File: config.mk
export PLATFORM = asap7
export DESIGN_NAME = bridge_gate_driver_flat
export DESIGN_NICKNAME = d
export VERILOG_FILES = /design/src/rtl/bridge_gate_driver_pkg.sv /design/src/rtl/bridge_gate_driver_if.sv /design/src/rtl/bridge_gate_driver_dead_time_gen.sv /design/src/rtl/bridge_gate_driver.sv /design/src/flat_wrapper.sv
export SDC_FILE = /design/constraint.sdc
export NUM_CORES = 1
export LEC_CHECK = 0
export BUFFER_PORTS_ARGS = -buffer_cell BUFx2_ASAP7_75t_R
export CAP_MARGIN = 20
export CORE_UTILIZATION = 25
export CORNER = TC
export CTS_CLUSTER_SIZE = 14
export DETAILED_ROUTE_END_ITERATION = 7
export PLACE_DENSITY = 0.41
export SYNTH_ARGS = -nofsm -noshare
export SYNTH_HDL_FRONTEND = slang
export SYNTH_HIERARCHICAL = 1
export SYNTH_MINIMUM_KEEP_SIZE = 0
export SYNTH_SLANG_ARGS = --single-unit
File: constraint.sdc
# times in ps, capacitances in fF
create_clock -name clk -period 410 [get_ports clk]
set_input_delay 41 -clock clk [delete_from_list [all_inputs] [get_ports clk]]
set_output_delay 41 -clock clk [all_outputs]
set_load 0.5 [all_outputs]
File: src/rtl/bridge_gate_driver_pkg.sv
// Shared types and parameter derivations for the full-bridge gate driver.
package drv_pkg;

  typedef enum logic [2:0] {IDLE, ARM, RUN, STOP, FAULT} drv_state_t;

  function automatic int calc_max_on_cnt(input int clk_mhz, input int max_on_us);
    return clk_mhz * max_on_us;
  endfunction

  function automatic int calc_stop_cnt(input int clk_mhz, input int timeout_us);
    return clk_mhz * timeout_us;
  endfunction

  function automatic int calc_cnt_w(input int max_val);
    return (max_val < 1) ? 1 : $clog2(max_val + 1);
  endfunction

endpackage

File: src/rtl/bridge_gate_driver_if.sv
// Phase/enable/trip inputs and gate/status outputs of the bridge gate driver.
interface bridge_gate_driver_if;
  logic sig;
  logic intr;
  logic ocd;
  logic gate_a;
  logic gate_b;
  logic active;
  logic fault;

  modport master (output sig, intr, ocd, input gate_a, gate_b, active, fault);
  modport slave  (input sig, intr, ocd, output gate_a, gate_b, active, fault);
endinterface

File: src/rtl/bridge_gate_driver_dead_time_gen.sv
// Non-overlapping gate pair with dead time after every strobe.
// strobe clears both gates and restarts the window; en low holds the gates.
module dead_time_gen
  import drv_pkg::*;
#(
  parameter int DEAD_CYCLES = 10
) (
  input  logic clk,
  input  logic rst_n,
  input  logic strobe,
  input  logic phase,
  input  logic en,
  output logic gate_a,
  output logic gate_b
);

  localparam int DW = calc_cnt_w(DEAD_CYCLES);
  localparam logic [DW-1:0] DEAD_LOAD = DW'(DEAD_CYCLES);

  logic [DW-1:0] dead_cnt;
  logic          phase_q;

  always_ff @(posedge clk or negedge rst_n) begin
    if (!rst_n) begin
      dead_cnt <= '0;
      phase_q  <= 1'b0;
      gate_a   <= 1'b0;
      gate_b   <= 1'b0;
    end else if (strobe) begin
      dead_cnt <= DEAD_LOAD;
      phase_q  <= phase;
      gate_a   <= 1'b0;
      gate_b   <= 1'b0;
    end else begin
      if (dead_cnt != '0) dead_cnt <= dead_cnt - 1'b1;
      if (en && (dead_cnt == '0)) begin
        gate_a <= phase_q;
        gate_b <= !phase_q;
      end
    end
  end

  a_no_overlap: assert property (@(posedge clk) disable iff (!rst_n) !(gate_a && gate_b));

endmodule

File: src/rtl/bridge_gate_driver.sv
// Burst sequencer for the full bridge: arms on intr, switches only on sig edges,
// caps burst length and latches over-current trips.
//   state | meaning
//   IDLE  | gates low, waiting for intr (and intr low after a max-on abort)
//   ARM   | gates low, waiting for the first sig edge
//   RUN   | gates follow phase with dead time at each edge
//   STOP  | gates hold until the closing edge or stop timeout
//   FAULT | gates low, fault set until intr drops
module bridge_gate_driver
  import drv_pkg::*;
#(
  parameter int CLK_MHZ         = 100,
  parameter int DEAD_CYCLES     = 10,
  parameter int MAX_ON_US       = 200,
  parameter int STOP_TIMEOUT_US = 4
) (
  input logic clk,
  input logic rst_n,
  bridge_gate_driver_if.slave bus
);

  localparam int MAX_ON_CNT = calc_max_on_cnt(CLK_MHZ, MAX_ON_US);
  localparam int STOP_CNT   = calc_stop_cnt(CLK_MHZ, STOP_TIMEOUT_US);
  localparam int ON_W       = calc_cnt_w(MAX_ON_CNT);
  localparam int STOP_W     = calc_cnt_w(STOP_CNT);
  localparam logic [ON_W-1:0]   ON_SAT    = ON_W'(MAX_ON_CNT);
  localparam logic [ON_W-1:0]   ON_LAST   = ON_W'(MAX_ON_CNT - 1);
  localparam logic [STOP_W-1:0] STOP_SAT  = STOP_W'(STOP_CNT);
  localparam logic [STOP_W-1:0] STOP_LAST = STOP_W'(STOP_CNT - 1);

  drv_state_t        state, state_d;
  logic              sig_q, intr_q, ocd_q;
  logic              sig_edge;
  logic [ON_W-1:0]   on_cnt;
  logic [STOP_W-1:0] stop_cnt;
  logic              need_low;
  logic              max_abort;
  logic              active_q, fault_q;
  logic              kill, gate_en;

  assign sig_edge = bus.sig ^ sig_q;

  always_ff @(posedge clk or negedge rst_n) begin
    if (!rst_n) begin
      sig_q  <= 1'b0;
      intr_q <= 1'b0;
      ocd_q  <= 1'b0;
    end else begin
      sig_q  <= bus.sig;
      intr_q <= bus.intr;
      ocd_q  <= bus.ocd;
    end
  end

  always_ff @(posedge clk or negedge rst_n) begin
    if (!rst_n) state <= IDLE;
    else        state <= state_d;
  end

  always_comb begin
    state_d   = state;
    max_abort = 1'b0;
    if (ocd_q) begin
      state_d = FAULT;
    end else begin
      case (state)
        IDLE:  if (intr_q && !need_low) state_d = ARM;
        ARM: begin
          if (!intr_q)       state_d = IDLE;
          else if (sig_edge) state_d = RUN;
        end
        RUN: begin
          // A stop request coinciding with an edge is its own closing edge.
          if (!intr_q || (on_cnt == ON_LAST)) begin
            max_abort = (on_cnt == ON_LAST);
            state_d   = sig_edge ? IDLE : STOP;
          end
        end
        STOP:  if (sig_edge || (stop_cnt == STOP_LAST)) state_d = IDLE;
        FAULT: if (!intr_q) state_d = IDLE;
        default: state_d = IDLE;
      endcase
    end
  end

  always_ff @(posedge clk or negedge rst_n) begin
    if (!rst_n) begin
      on_cnt   <= '0;
      stop_cnt <= '0;
      need_low <= 1'b0;
      active_q <= 1'b0;
      fault_q  <= 1'b0;
    end else begin
      if ((state_d == ARM) && (state != ARM))           on_cnt <= '0;
      else if ((state == RUN) && (on_cnt != ON_SAT))    on_cnt <= on_cnt + 1'b1;

      if ((state_d == STOP) && (state != STOP))         stop_cnt <= '0;
      else if ((state == STOP) && (stop_cnt != STOP_SAT)) stop_cnt <= stop_cnt + 1'b1;

      if (!intr_q)        need_low <= 1'b0;
      else if (max_abort) need_low <= 1'b1;

      active_q <= (state_d == ARM) || (state_d == RUN) || (state_d == STOP);
      fault_q  <= (state_d == FAULT);
    end
  end

  // Any state without a live half-cycle forces the gates low via the strobe.
  assign kill    = (state_d != RUN) && (state_d != STOP);
  assign gate_en = (state_d == RUN);

  dead_time_gen #(
    .DEAD_CYCLES(DEAD_CYCLES)
  ) u_dead (
    .clk    (clk),
    .rst_n  (rst_n),
    .strobe (sig_edge | kill),
    .phase  (bus.sig),
    .en     (gate_en),
    .gate_a (bus.gate_a),
    .gate_b (bus.gate_b)
  );

  assign bus.active = active_q;
  assign bus.fault  = fault_q;

endmodule
File: src/flat_wrapper.sv
// flat-port wrapper written by rule: the top's interface ports become plain ports
module bridge_gate_driver_flat import drv_pkg::*;
#(
  parameter int CLK_MHZ         = 100,
  parameter int DEAD_CYCLES     = 10,
  parameter int MAX_ON_US       = 200,
  parameter int STOP_TIMEOUT_US = 4
)
  (clk, rst_n, bus_sig, bus_intr, bus_ocd, bus_gate_a, bus_gate_b, bus_active, bus_fault);
  bridge_gate_driver_if bus_i ();
  input logic clk;
  input logic rst_n;
  input wire logic [$bits(bus_i.sig)-1:0] bus_sig;
  input wire logic [$bits(bus_i.intr)-1:0] bus_intr;
  input wire logic [$bits(bus_i.ocd)-1:0] bus_ocd;
  output wire logic [$bits(bus_i.gate_a)-1:0] bus_gate_a;
  output wire logic [$bits(bus_i.gate_b)-1:0] bus_gate_b;
  output wire logic [$bits(bus_i.active)-1:0] bus_active;
  output wire logic [$bits(bus_i.fault)-1:0] bus_fault;
  assign bus_i.sig = bus_sig;
  assign bus_i.intr = bus_intr;
  assign bus_i.ocd = bus_ocd;
  assign bus_gate_a = bus_i.gate_a;
  assign bus_gate_b = bus_i.gate_b;
  assign bus_active = bus_i.active;
  assign bus_fault = bus_i.fault;
  bridge_gate_driver #(.CLK_MHZ(CLK_MHZ), .DEAD_CYCLES(DEAD_CYCLES), .MAX_ON_US(MAX_ON_US), .STOP_TIMEOUT_US(STOP_TIMEOUT_US)) u_core (.clk(clk), .rst_n(rst_n), .bus(bus_i));
endmodule
==> flow_summary.json, run 1 <==
{
  "clock_latency_ps": 56,
  "m4_usage_pct": 1.21,
  "drv_slew": 0,
  "cp_cell_sequence": "OR4x1 > OR5x1 > AND5x1 > OA21x2 > AO21x1 > AND2x2 > AND5x1 > OR2x2 > OA211x2",
  "cts_tree": "done",
  "period_needed_ps": 375,
  "cp.arrival_ps": 427,
  "cp_data_required_time_ps": 462,
  "fin_nets": 259,
  "synthToLayoutAreaGrowth_pct": 20.4,
  "root_buffer": "BUFx4",
  "grt_pass1_wl_um": 846,
  "initialDrtViolationCount": 66,
  "max_slew_margin_pct": 45.3,
  "dr.pass1.iters": 4,
  "ys_types": 30,
  "drive_gt1_share_pct": 28.6,
  "syn_inst": 194,
  "rows": 39,
  "cts_buffers": 5,
  "cap_viol_max_count": 0,
  "fin_skew_ps": 2.83,
  "critical_path.top_delay_family": "simple AND/OR/NAND/NOR gates",
  "crit_slowest_cell": "DFFASRHQNx1",
  "leakagePower_uw": 0.0247,
  "peakVddDrop_mv": 1.99,
  "grt_overflow_total": 0,
  "finalHoldViolations": 0,
  "dieArea_um2": 165,
  "ctsResizeCount": 0,
  "end_kind": "flip-flop",
  "crit_top_cell": "AND5x1",
  "setup_viol": 0,
  "fin_tns_setup_ps": 0,
  "cts_sinks": 39,
  "chipWidth_um": 12.8,
  "ys_seq_elements": 39,
  "worstMarginPinSlew_ps": 175,
  "routed_via_density": 5.81,
  "setup.worst_path.start_class": "flip-flop",
  "io_pins": 9,
  "clk_pin_slew_ps": 22,
  "ys.warnings.count": 34,
  "syn_area_per_cell_um2": 0.151,
  "grt-busiest-layer": "M2",
  "syn_area_um2": 29.3,
  "ys_seq_area_share_pct": 50.4,
  "grt_usage_pct": 4.01,
  "globalplace.congestion": 0.518,
  "grt_pass1_vias": 1796,
  "cts_buffer_depth": 2,
  "drc": 0,
  "layout_common_cells": "39 x DFFASRHQNx1, 39 x TIEHIx1, 20 x NAND2x1",
  "routed_wl_um": 497,
  "clock.fmax_mhz": 2660,
  "critPathKind": "reg -> reg",
  "hold_class": "in -> reg",
  "grt_max_degree": 40,
  "crit_fanout": 5,
  "place_hpwl_um": 351,
  "die_h_um": 12.8,
  "diodes": 0,
  "postCtsSetupBuffers": 0,
  "port_buffers": 8,
  "vias": 1936,
  "totalPowerFinal_uw": 159,
  "routedWlPerCell_um": 1.49,
  "grt_setup_unrepaired": "false",
  "grtUsagem3_pct": 7.53,
  "initial_utilization_pct": 25.8,
  "core_area_um2": 114,
  "drt.antenna.violating_nets": 0,
  "outcome": "finished, final reports clean",
  "htree_levels": 2,
  "slowest_delay_ps": 73,
  "powerDensity_mw_per_mm2": 4510,
  "post-route-period-util_pct": 91.5,
  "critical_path_buf_inv_count": 0,
  "grtUsagem2_pct": 9.32
}
==> through the flow <==
stage / hold slack (ps) / area [um2] / std cells / worst slack, ps / utilization (%)
2_1_floorplan: 19.8 / 30.9 / 231 / 42.8 / -
3_3_place_gp: 46.6 / 34.0 / 320 / 40.9 / 29.9
3_5_place_dp: 46.6 / 34.0 / 320 / 36.7 / 29.9
4_1_cts: 5.97 / 35.3 / 333 / 33.3 / 31.0
5_1_grt: 4.56 / 35.3 / 333 / 24.5 / 31.0
6_report: 6.70 / 35.3 / 333 / 34.7 / 31.0
==> cell families (layout without fill, tap and decap cells) <==
logic type / Yosys count / after routing / share of synthesized area [%]
simple gates: 99 / 99 / 31.7
other cells: 2 / 39 / 0.299
compound gates: 28 / 28 / 10.1
buf+inv: 19 / 43 / 3.53
xor+xnor: 7 / 7 / 3.83
flops: 39 / 39 / 50.4
==> cells in the mapped netlist <==
| cell type | n | area (um2) |
|---|---|---|
| DFFASRHQNx1 | 39 | 14.8 |
| NAND2x1 | 20 | 1.75 |
| OR3x1 | 16 | 1.40 |
| INVx1 | 15 | 0.656 |
| AND3x1 | 14 | 1.22 |
| AND2x2 | 10 | 0.875 |
| AO21x1 | 8 | 0.700 |
| OAI21x1 | 8 | 0.933 |
| OR2x2 | 8 | 0.700 |
| AND3x2 | 7 | 0.714 |
| OR4x1 | 7 | 0.714 |
| XOR2x2 | 6 | 0.962 |
| OA21x2 | 5 | 0.510 |
| NOR2x1 | 4 | 0.350 |
| OA211x2 | 4 | 0.467 |
| OR5x1 | 4 | 0.467 |
| AND4x1 | 3 | 0.306 |
| AND5x1 | 2 | 0.233 |
| AOI21x1 | 2 | 0.233 |
| TIEHIx1 | 2 | 0.0875 |
| AND2x4 | 1 | 0.146 |
| AND4x2 | 1 | 0.117 |
| AO32x2 | 1 | 0.131 |
| BUFx2 | 1 | 0.0729 |
| BUFx6f | 1 | 0.146 |
| INVx3 | 1 | 0.0729 |
| INVx4 | 1 | 0.0875 |
| NAND2x2 | 1 | 0.146 |
| NAND3x1 | 1 | 0.160 |
| XNOR2x2 | 1 | 0.160 |
==> state kept, by name (all words and copies together), names as in the netlist <==
name                    count
u_core/u_dead/gate_a        1
u_core/u_dead/dead_cnt      4
u_core/stop_cnt             9
u_core/on_cnt              15
u_core/u_dead/gate_b        1
u_core/sig_q                1
u_core/intr_q               1
u_core/state                2
u_core/bus.fault            1
u_core/ocd_q                1
u_core/need_low             1
u_core/u_dead/phase_q       1
u_core/bus.active           1
==> timing repair <==
item,CTS,global route
setup endpoints to repair,0,0
hold endpoints to repair,3,0
hold buffers,5,0
==> final cells by class <==
cell class / count / area [um2]
fill: 542 / 78.4
tie: 39 / 1.71
timing repair buffer: 18 / 1.39
clock buffer: 8 / 0.933
sequential: 39 / 14.8
inverter: 17 / 0.816
multi-input combinational: 134 / 13.4
tap: 78 / 2.27
==> routing by layer <==
metal  vias to the layer above  share of wire (%)  wire, um
M6                           0                  0         0
M3                          62                 46       230
M2                        1111                 45       226
M4                          10                5.0        25
M1                         753                  -         -
M7                           -                  0         0
M5                           0                2.8        14
==> final timing paths <==
check / depth (start not counted) / slack (ps) / start / to
max: 9 / 35 / u_core/stop_cnt[2] / u_core/u_dead/gate_b
min reg2reg: 1 / 58 / u_core/u_dead/gate_a / u_core/u_dead/gate_a
min: 2 / 7 / bus_sig / u_core/sig_q
max in group asynchronous: 1 / 361 / rst_n / u_core/on_cnt[1]
max reg2reg: 9 / 35 / u_core/stop_cnt[2] / u_core/u_dead/gate_b
min in group asynchronous: 1 / 15 / rst_n / u_core/u_dead/dead_cnt[0]
==> where the power goes <==
part / leakage [uW] / switching (uW) / internal, uW
registers: 0.00582 / 1.62 / 67.4
clock network: 0.00114 / 36.7 / 40.7
logic: 0.0177 / 8.64 / 4.12
total: 0.0247 / 47.0 / 112
No activity file was read; power rests on OpenSTA's default activity.
==> run 2, diff against run 1 <==
--- a/config.mk
+++ b/config.mk
@@ -7,6 +7,7 @@
 export LEC_CHECK = 0
 export BUFFER_PORTS_ARGS = -buffer_cell BUFx2_ASAP7_75t_R
 export CAP_MARGIN = 20
+export CORE_ASPECT_RATIO = 0.7
 export CORE_UTILIZATION = 25
 export CORNER = TC
 export CTS_CLUSTER_SIZE = 14
==> constraint.sdc (replaced) <==
# times in ps, capacitances in fF
create_clock -name clk -period 420 [get_ports clk]
set_input_delay 42 -clock clk [delete_from_list [all_inputs] [get_ports clk]]
set_output_delay 42 -clock clk [all_outputs]
set_load 0.5 [all_outputs]
==> flow_summary.json, run 2 (same netlist as run 1, synthesis figures left out) <==
{
  "outcome": "finished, final reports clean",
  "fin_tns_setup_ps": 0,
  "grt_usage_pct": 3.90,
  "crit_slowest_cell": "DFFASRHQNx1",
  "regMostFlops": "u_core/on_cnt",
  "chipWidth_um": 14.9,
  "cp_cell_sequence": "OR4x1 > OR5x1 > AND5x1 > OA21x2 > AO21x1 > AND2x2 > AND5x1 > OR2x2 > OA211x2",
  "max_slew_margin_pct": 45.2,
  "fin_util_pct": 30.1,
  "port_buffers": 8,
  "grt_max_degree": 40,
  "cts_tree": "done",
  "core_area_um2": 115,
  "critPathKind": "reg -> reg",
  "cts_buffer_depth": 2,
  "leakagePower_uw": 0.0239,
  "critical_path_buf_inv_count": 0,
  "post-route-period-util_pct": 91.3,
  "initial_utilization_pct": 25.5,
  "power_switching_uw": 46.1,
  "clk_pin_slew_ps": 23,
  "power_frac_seq_pct": 43.4,
  "end_kind": "flip-flop",
  "largest_reg_flops": 15,
  "p_int_uw": 110,
  "crit_top_cell": "AND5x1",
  "io_pins": 9,
  "grt_setup_unrepaired": "false",
  "rows": 33,
  "peakVddDrop_mv": 1.13,
  "top_regs": "u_core/on_cnt (15), u_core/stop_cnt (9), u_core/u_dead/dead_cnt (4)",
  "layout_common_cells": "39 x DFFASRHQNx1, 39 x TIEHIx1, 20 x NAND2x1",
  "drt.antenna.violating_nets": 0,
  "period_needed_ps": 383,
  "dieArea_um2": 165,
  "clkPwrFrac_pct": 48.7,
  "drv_slew": 0,
  "routedWlPerCell_um": 1.57,
  "totalPowerFinal_uw": 156,
  "setup.worst_path.start_class": "flip-flop",
  "finalHoldViolations": 0,
  "routed_wl_um": 497,
  "ctsResizeCount": 0,
  "cap_viol_max_count": 0,
  "dr.pass1.iters": 2,
  "grt_pass1_wl_um": 826,
  "cts_sinks": 39,
  "setup_viol": 0,
  "cp_data_required_time_ps": 471,
  "critical_path.top_delay_family": "simple AND/OR/NAND/NOR gates",
  "grt_pass1_vias": 1677,
  "die_h_um": 11.1,
  "drive_gt1_share_pct": 27.5,
  "drc": 0,
  "htree_levels": 2,
  "grt_overflow_total": 0,
  "root_buffer": "BUFx4",
  "fin_nets": 255,
  "vias": 1895,
  "swShare_pct": 29.6,
  "powerDensity_mw_per_mm2": 4500,
  "initialDrtViolationCount": 55,
  "crit_fanout": 5,
  "worstMarginPinSlew_ps": 175,
  "synthToLayoutAreaGrowth_pct": 18.1,
  "clock.fmax_mhz": 2610,
  "p_comb_share_pct": 8.0,
  "globalplace.congestion": 0.526,
  "place_hpwl_um": 350,
  "diodes": 0,
  "cts_hold_buffers": 5,
  "fin_skew_ps": 3.42,
  "cts_buffers": 5,
  "clock_latency_ps": 56,
  "postCtsSetupBuffers": 0,
  "cp.arrival_ps": 434,
  "hold_class": "in -> reg",
  "slowest_delay_ps": 77,
  "routed_via_density": 5.98
}
[run 2: cell count changes in the layout (fill, tap and decap cells not counted)]
cell   before  now
BUFx3       5    1
[run 2: path summary, 6_finish.rpt]
check | start | endpoint | slack (ps) | cells past startpoint
min in group asynchronous | rst_n | u_core/on_cnt[14] | 14 | 1
min | bus_sig | u_core/sig_q | 8 | 2
max | u_core/stop_cnt[0] | u_core/u_dead/gate_b | 37 | 9
max reg2reg | u_core/stop_cnt[0] | u_core/u_dead/gate_b | 37 | 9
max in group asynchronous | rst_n | u_core/on_cnt[1] | 370 | 1
min reg2reg | u_core/u_dead/gate_a | u_core/u_dead/gate_a | 58 | 1
[run 2: stage by stage]
step	instance area [um2]	worst slack (ps)	cells	hold WS, ps
CTS	34.6	33.6	317	6.51
global placement	33.3	42.6	304	47.6
finish	34.6	36.6	317	7.94
floorplan	30.9	52.8	231	20.8
detailed placement	33.3	38.4	304	47.5
global route	34.6	26.7	317	4.81
[run 2: area by class of cell]
class / instances / area (um2)
Multi-Input combinational cell: 134 / 13.4
Fill cell: 559 / 80.4
Tap cell: 66 / 1.92
Timing Repair Buffer: 14 / 1.04
Tie cell: 39 / 1.71
Clock buffer: 8 / 0.933
Inverter: 17 / 0.816
Sequential cell: 39 / 14.8
[run 2: layer usage]
layer	up-vias	GRT usage, %	wire (um)
M7	-	0	0
M6	0	0	0
M5	0	1.27	10
M4	9	1.54	28
M3	59	5.69	193
M2	1082	10.9	265
M1	745	-	-
[run 2: power groups by stage]
stage,logic (uW),clock network [uW],registers [uW]
2_1_floorplan,7.86,0,69.3
3_3_place_gp,11.9,0,69.6
3_5_place_dp,11.7,0,69.5
4_1_cts,12.5,78.5,67.4
5_1_grt,13.4,82.4,67.5
6_report,12.4,75.7,67.5
==> run 3, diff against run 2 <==
--- a/config.mk
+++ b/config.mk
@@ -12,7 +12,7 @@
 export CORNER = TC
 export CTS_CLUSTER_SIZE = 14
 export DETAILED_ROUTE_END_ITERATION = 7
-export PLACE_DENSITY = 0.41
+export PLACE_DENSITY = 0.43
 export SYNTH_ARGS = -nofsm -noshare
 export SYNTH_HDL_FRONTEND = slang
 export SYNTH_HIERARCHICAL = 1
==> constraint.sdc (replaced) <==
# times in ps, capacitances in fF
create_clock -name clk -period 340 [get_ports clk]
set_input_delay 34 -clock clk [delete_from_list [all_inputs] [get_ports clk]]
set_output_delay 34 -clock clk [all_outputs]
set_load 0.5 [all_outputs]
==> flow_summary.json, run 3 (same netlist as run 1, synthesis figures left out) <==
{
  "initialDrtViolationCount": 26,
  "core_area_um2": 115,
  "dieArea_um2": 165,
  "top_regs": "u_core/on_cnt (15), u_core/stop_cnt (9), u_core/u_dead/dead_cnt (4)",
  "fin_nets": 288,
  "end_kind": "flip-flop",
  "drv_slew": 0,
  "place_hpwl_um": 386,
  "hold_class": "in -> async",
  "routed_via_density": 5.99,
  "diodes": 0,
  "slowest_delay_ps": 67,
  "crit_slowest_cell": "DFFASRHQNx1",
  "clock.fmax_mhz": 2990,
  "grt_overflow_total": 0,
  "regMostFlops": "u_core/on_cnt",
  "cts_buffers": 5,
  "stdcell_count": 350,
  "fin_skew_ps": 3.07,
  "drive_gt1_share_pct": 37.3,
  "cts_tree": "done",
  "dr.pass1.iters": 2,
  "cp.arrival_ps": 378,
  "crit_top_cell": "AO21x1",
  "fin_util_pct": 33.0,
  "outcome": "finished, final reports clean",
  "rows": 33,
  "cts_sinks": 39,
  "cap_viol_max_count": 0,
  "largest_reg_flops": 15,
  "totalPowerFinal_uw": 197,
  "wl_m3_um": 223,
  "max_slew_margin_pct": 44.3,
  "peakVddDrop_mv": 1.42,
  "setup.worst_path.start_class": "flip-flop",
  "routed_wl_um": 536,
  "clkPwrFrac_pct": 48.4,
  "io_pins": 9,
  "post-route-period-util_pct": 98.4,
  "drt.antenna.violating_nets": 0,
  "p_comb_share_pct": 9.7,
  "grt_pass1_wl_um": 889,
  "grt_setup_unrepaired": "false",
  "period_needed_ps": 334,
  "synthToLayoutAreaGrowth_pct": 29.6,
  "die_h_um": 11.1,
  "p_int_uw": 138,
  "powerDensity_mw_per_mm2": 5190,
  "cts_buffer_depth": 2,
  "grt_usage_pct": 4.16,
  "finalHoldViolations": 0,
  "cp_data_required_time_ps": 383,
  "worstMarginPinSlew_ps": 178,
  "chipWidth_um": 14.9,
  "layout_common_cells": "39 x DFFASRHQNx1, 39 x TIEHIx1, 32 x BUFx3",
  "cp_cell_sequence": "XOR2x2 > AND3x1 > AO21x1 > AO21x1 > AO32x2 > NOR2x1 > AND2x4 > AND5x2 > OR2x2 > OA211x2",
  "whs_ps": 4.18,
  "clock_latency_ps": 57,
  "power_switching_uw": 59.4,
  "routedWlPerCell_um": 1.53,
  "root_buffer": "BUFx4",
  "globalplace.congestion": 0.534,
  "grt_max_degree": 40,
  "dp.cells": 332,
  "leakagePower_uw": 0.0306,
  "initial_utilization_pct": 25.5,
  "wl_m4_um": 26,
  "grt_pass1_vias": 1875,
  "clk_pin_slew_ps": 24,
  "power_frac_seq_pct": 42.0,
  "setup_viol": 0,
  "critPathKind": "reg -> reg",
  "swShare_pct": 30.1,
  "drt-m2-wl_um": 279,
  "port_buffers": 8,
  "htree_levels": 2,
  "drc": 0,
  "vias": 2095,
  "crit_fanout": 4
}
run 3: worst paths after layout:
kind | cells past startpoint | endpoint | slack, ps | start
hold / removal | 1 | u_core/u_dead/gate_a | 4 | rst_n
setup / recovery | 10 | u_core/u_dead/gate_b | 6 | u_core/sig_q
hold reg to reg | 1 | u_core/u_dead/gate_a | 57 | u_core/u_dead/gate_a
max in group asynchronous | 1 | u_core/on_cnt[13] | 295 | rst_n
setup reg to reg | 10 | u_core/u_dead/gate_b | 6 | u_core/sig_q
min in group clk | 3 | u_core/ocd_q | 10 | bus_ocd
run 3: critical path, delay by kind of cell (launching register included):
kind	cells	cell delay, ps
XOR/XNOR	1	38
AO/OA/AOI/OAI	4	108
AND/OR/NAND/NOR	5	106
flip-flops	1	67
run 3: stage by stage:
stage               setup TNS, ps  setup WS, ps  cell area (um2)
finish                          0          5.53             38.0
detailed placement          -1.24         -1.24             36.2
floorplan                   -15.9         -9.43             31.3
global route                    0          1.25             38.0
CTS                         -1.18         -1.18             37.8
global placement            -1.74         -1.42             36.2
run 3: metal layers:
layer  share of wire (%)  up-vias  global-route usage [%]
M7                     0        -                       0
M6                     0        0                       0
M5                   1.3        0                    1.06
M4                   4.9       10                    1.66
M3                    42       62                    6.92
M2                    52     1212                    10.9
M1                     -      811                       -
run 3: what timing repair did:
action | CTS | global route
resized for setup | 1 | 0
endpoints found under the setup margin | 8 | 11
hold endpoints to repair | 3 | 0
setup buffers | 2 | 2
pin swaps | 2 | 4
hold buffers | 6 | 0
run 3: power groups by stage:
stage	Combinational, uW	Sequential, uW	Clock, uW
after floorplan	9.88	85.6	0
after global placement	17.9	85.4	0
after detailed placement	17.7	85.3	0
after CTS	18.9	82.7	97.3
after global routing	20.5	82.7	102
final	19.0	82.7	95.2
run 3: final cells by class:
class / count / area (um2)
inverters: 17 / 0.831
multi-input cells: 134 / 13.8
clock buffers: 8 / 0.933
repair buffers: 47 / 3.97
fillers: 563 / 77.0
well taps: 66 / 1.92
tie cells: 39 / 1.71
flip-flops and latches: 39 / 14.8
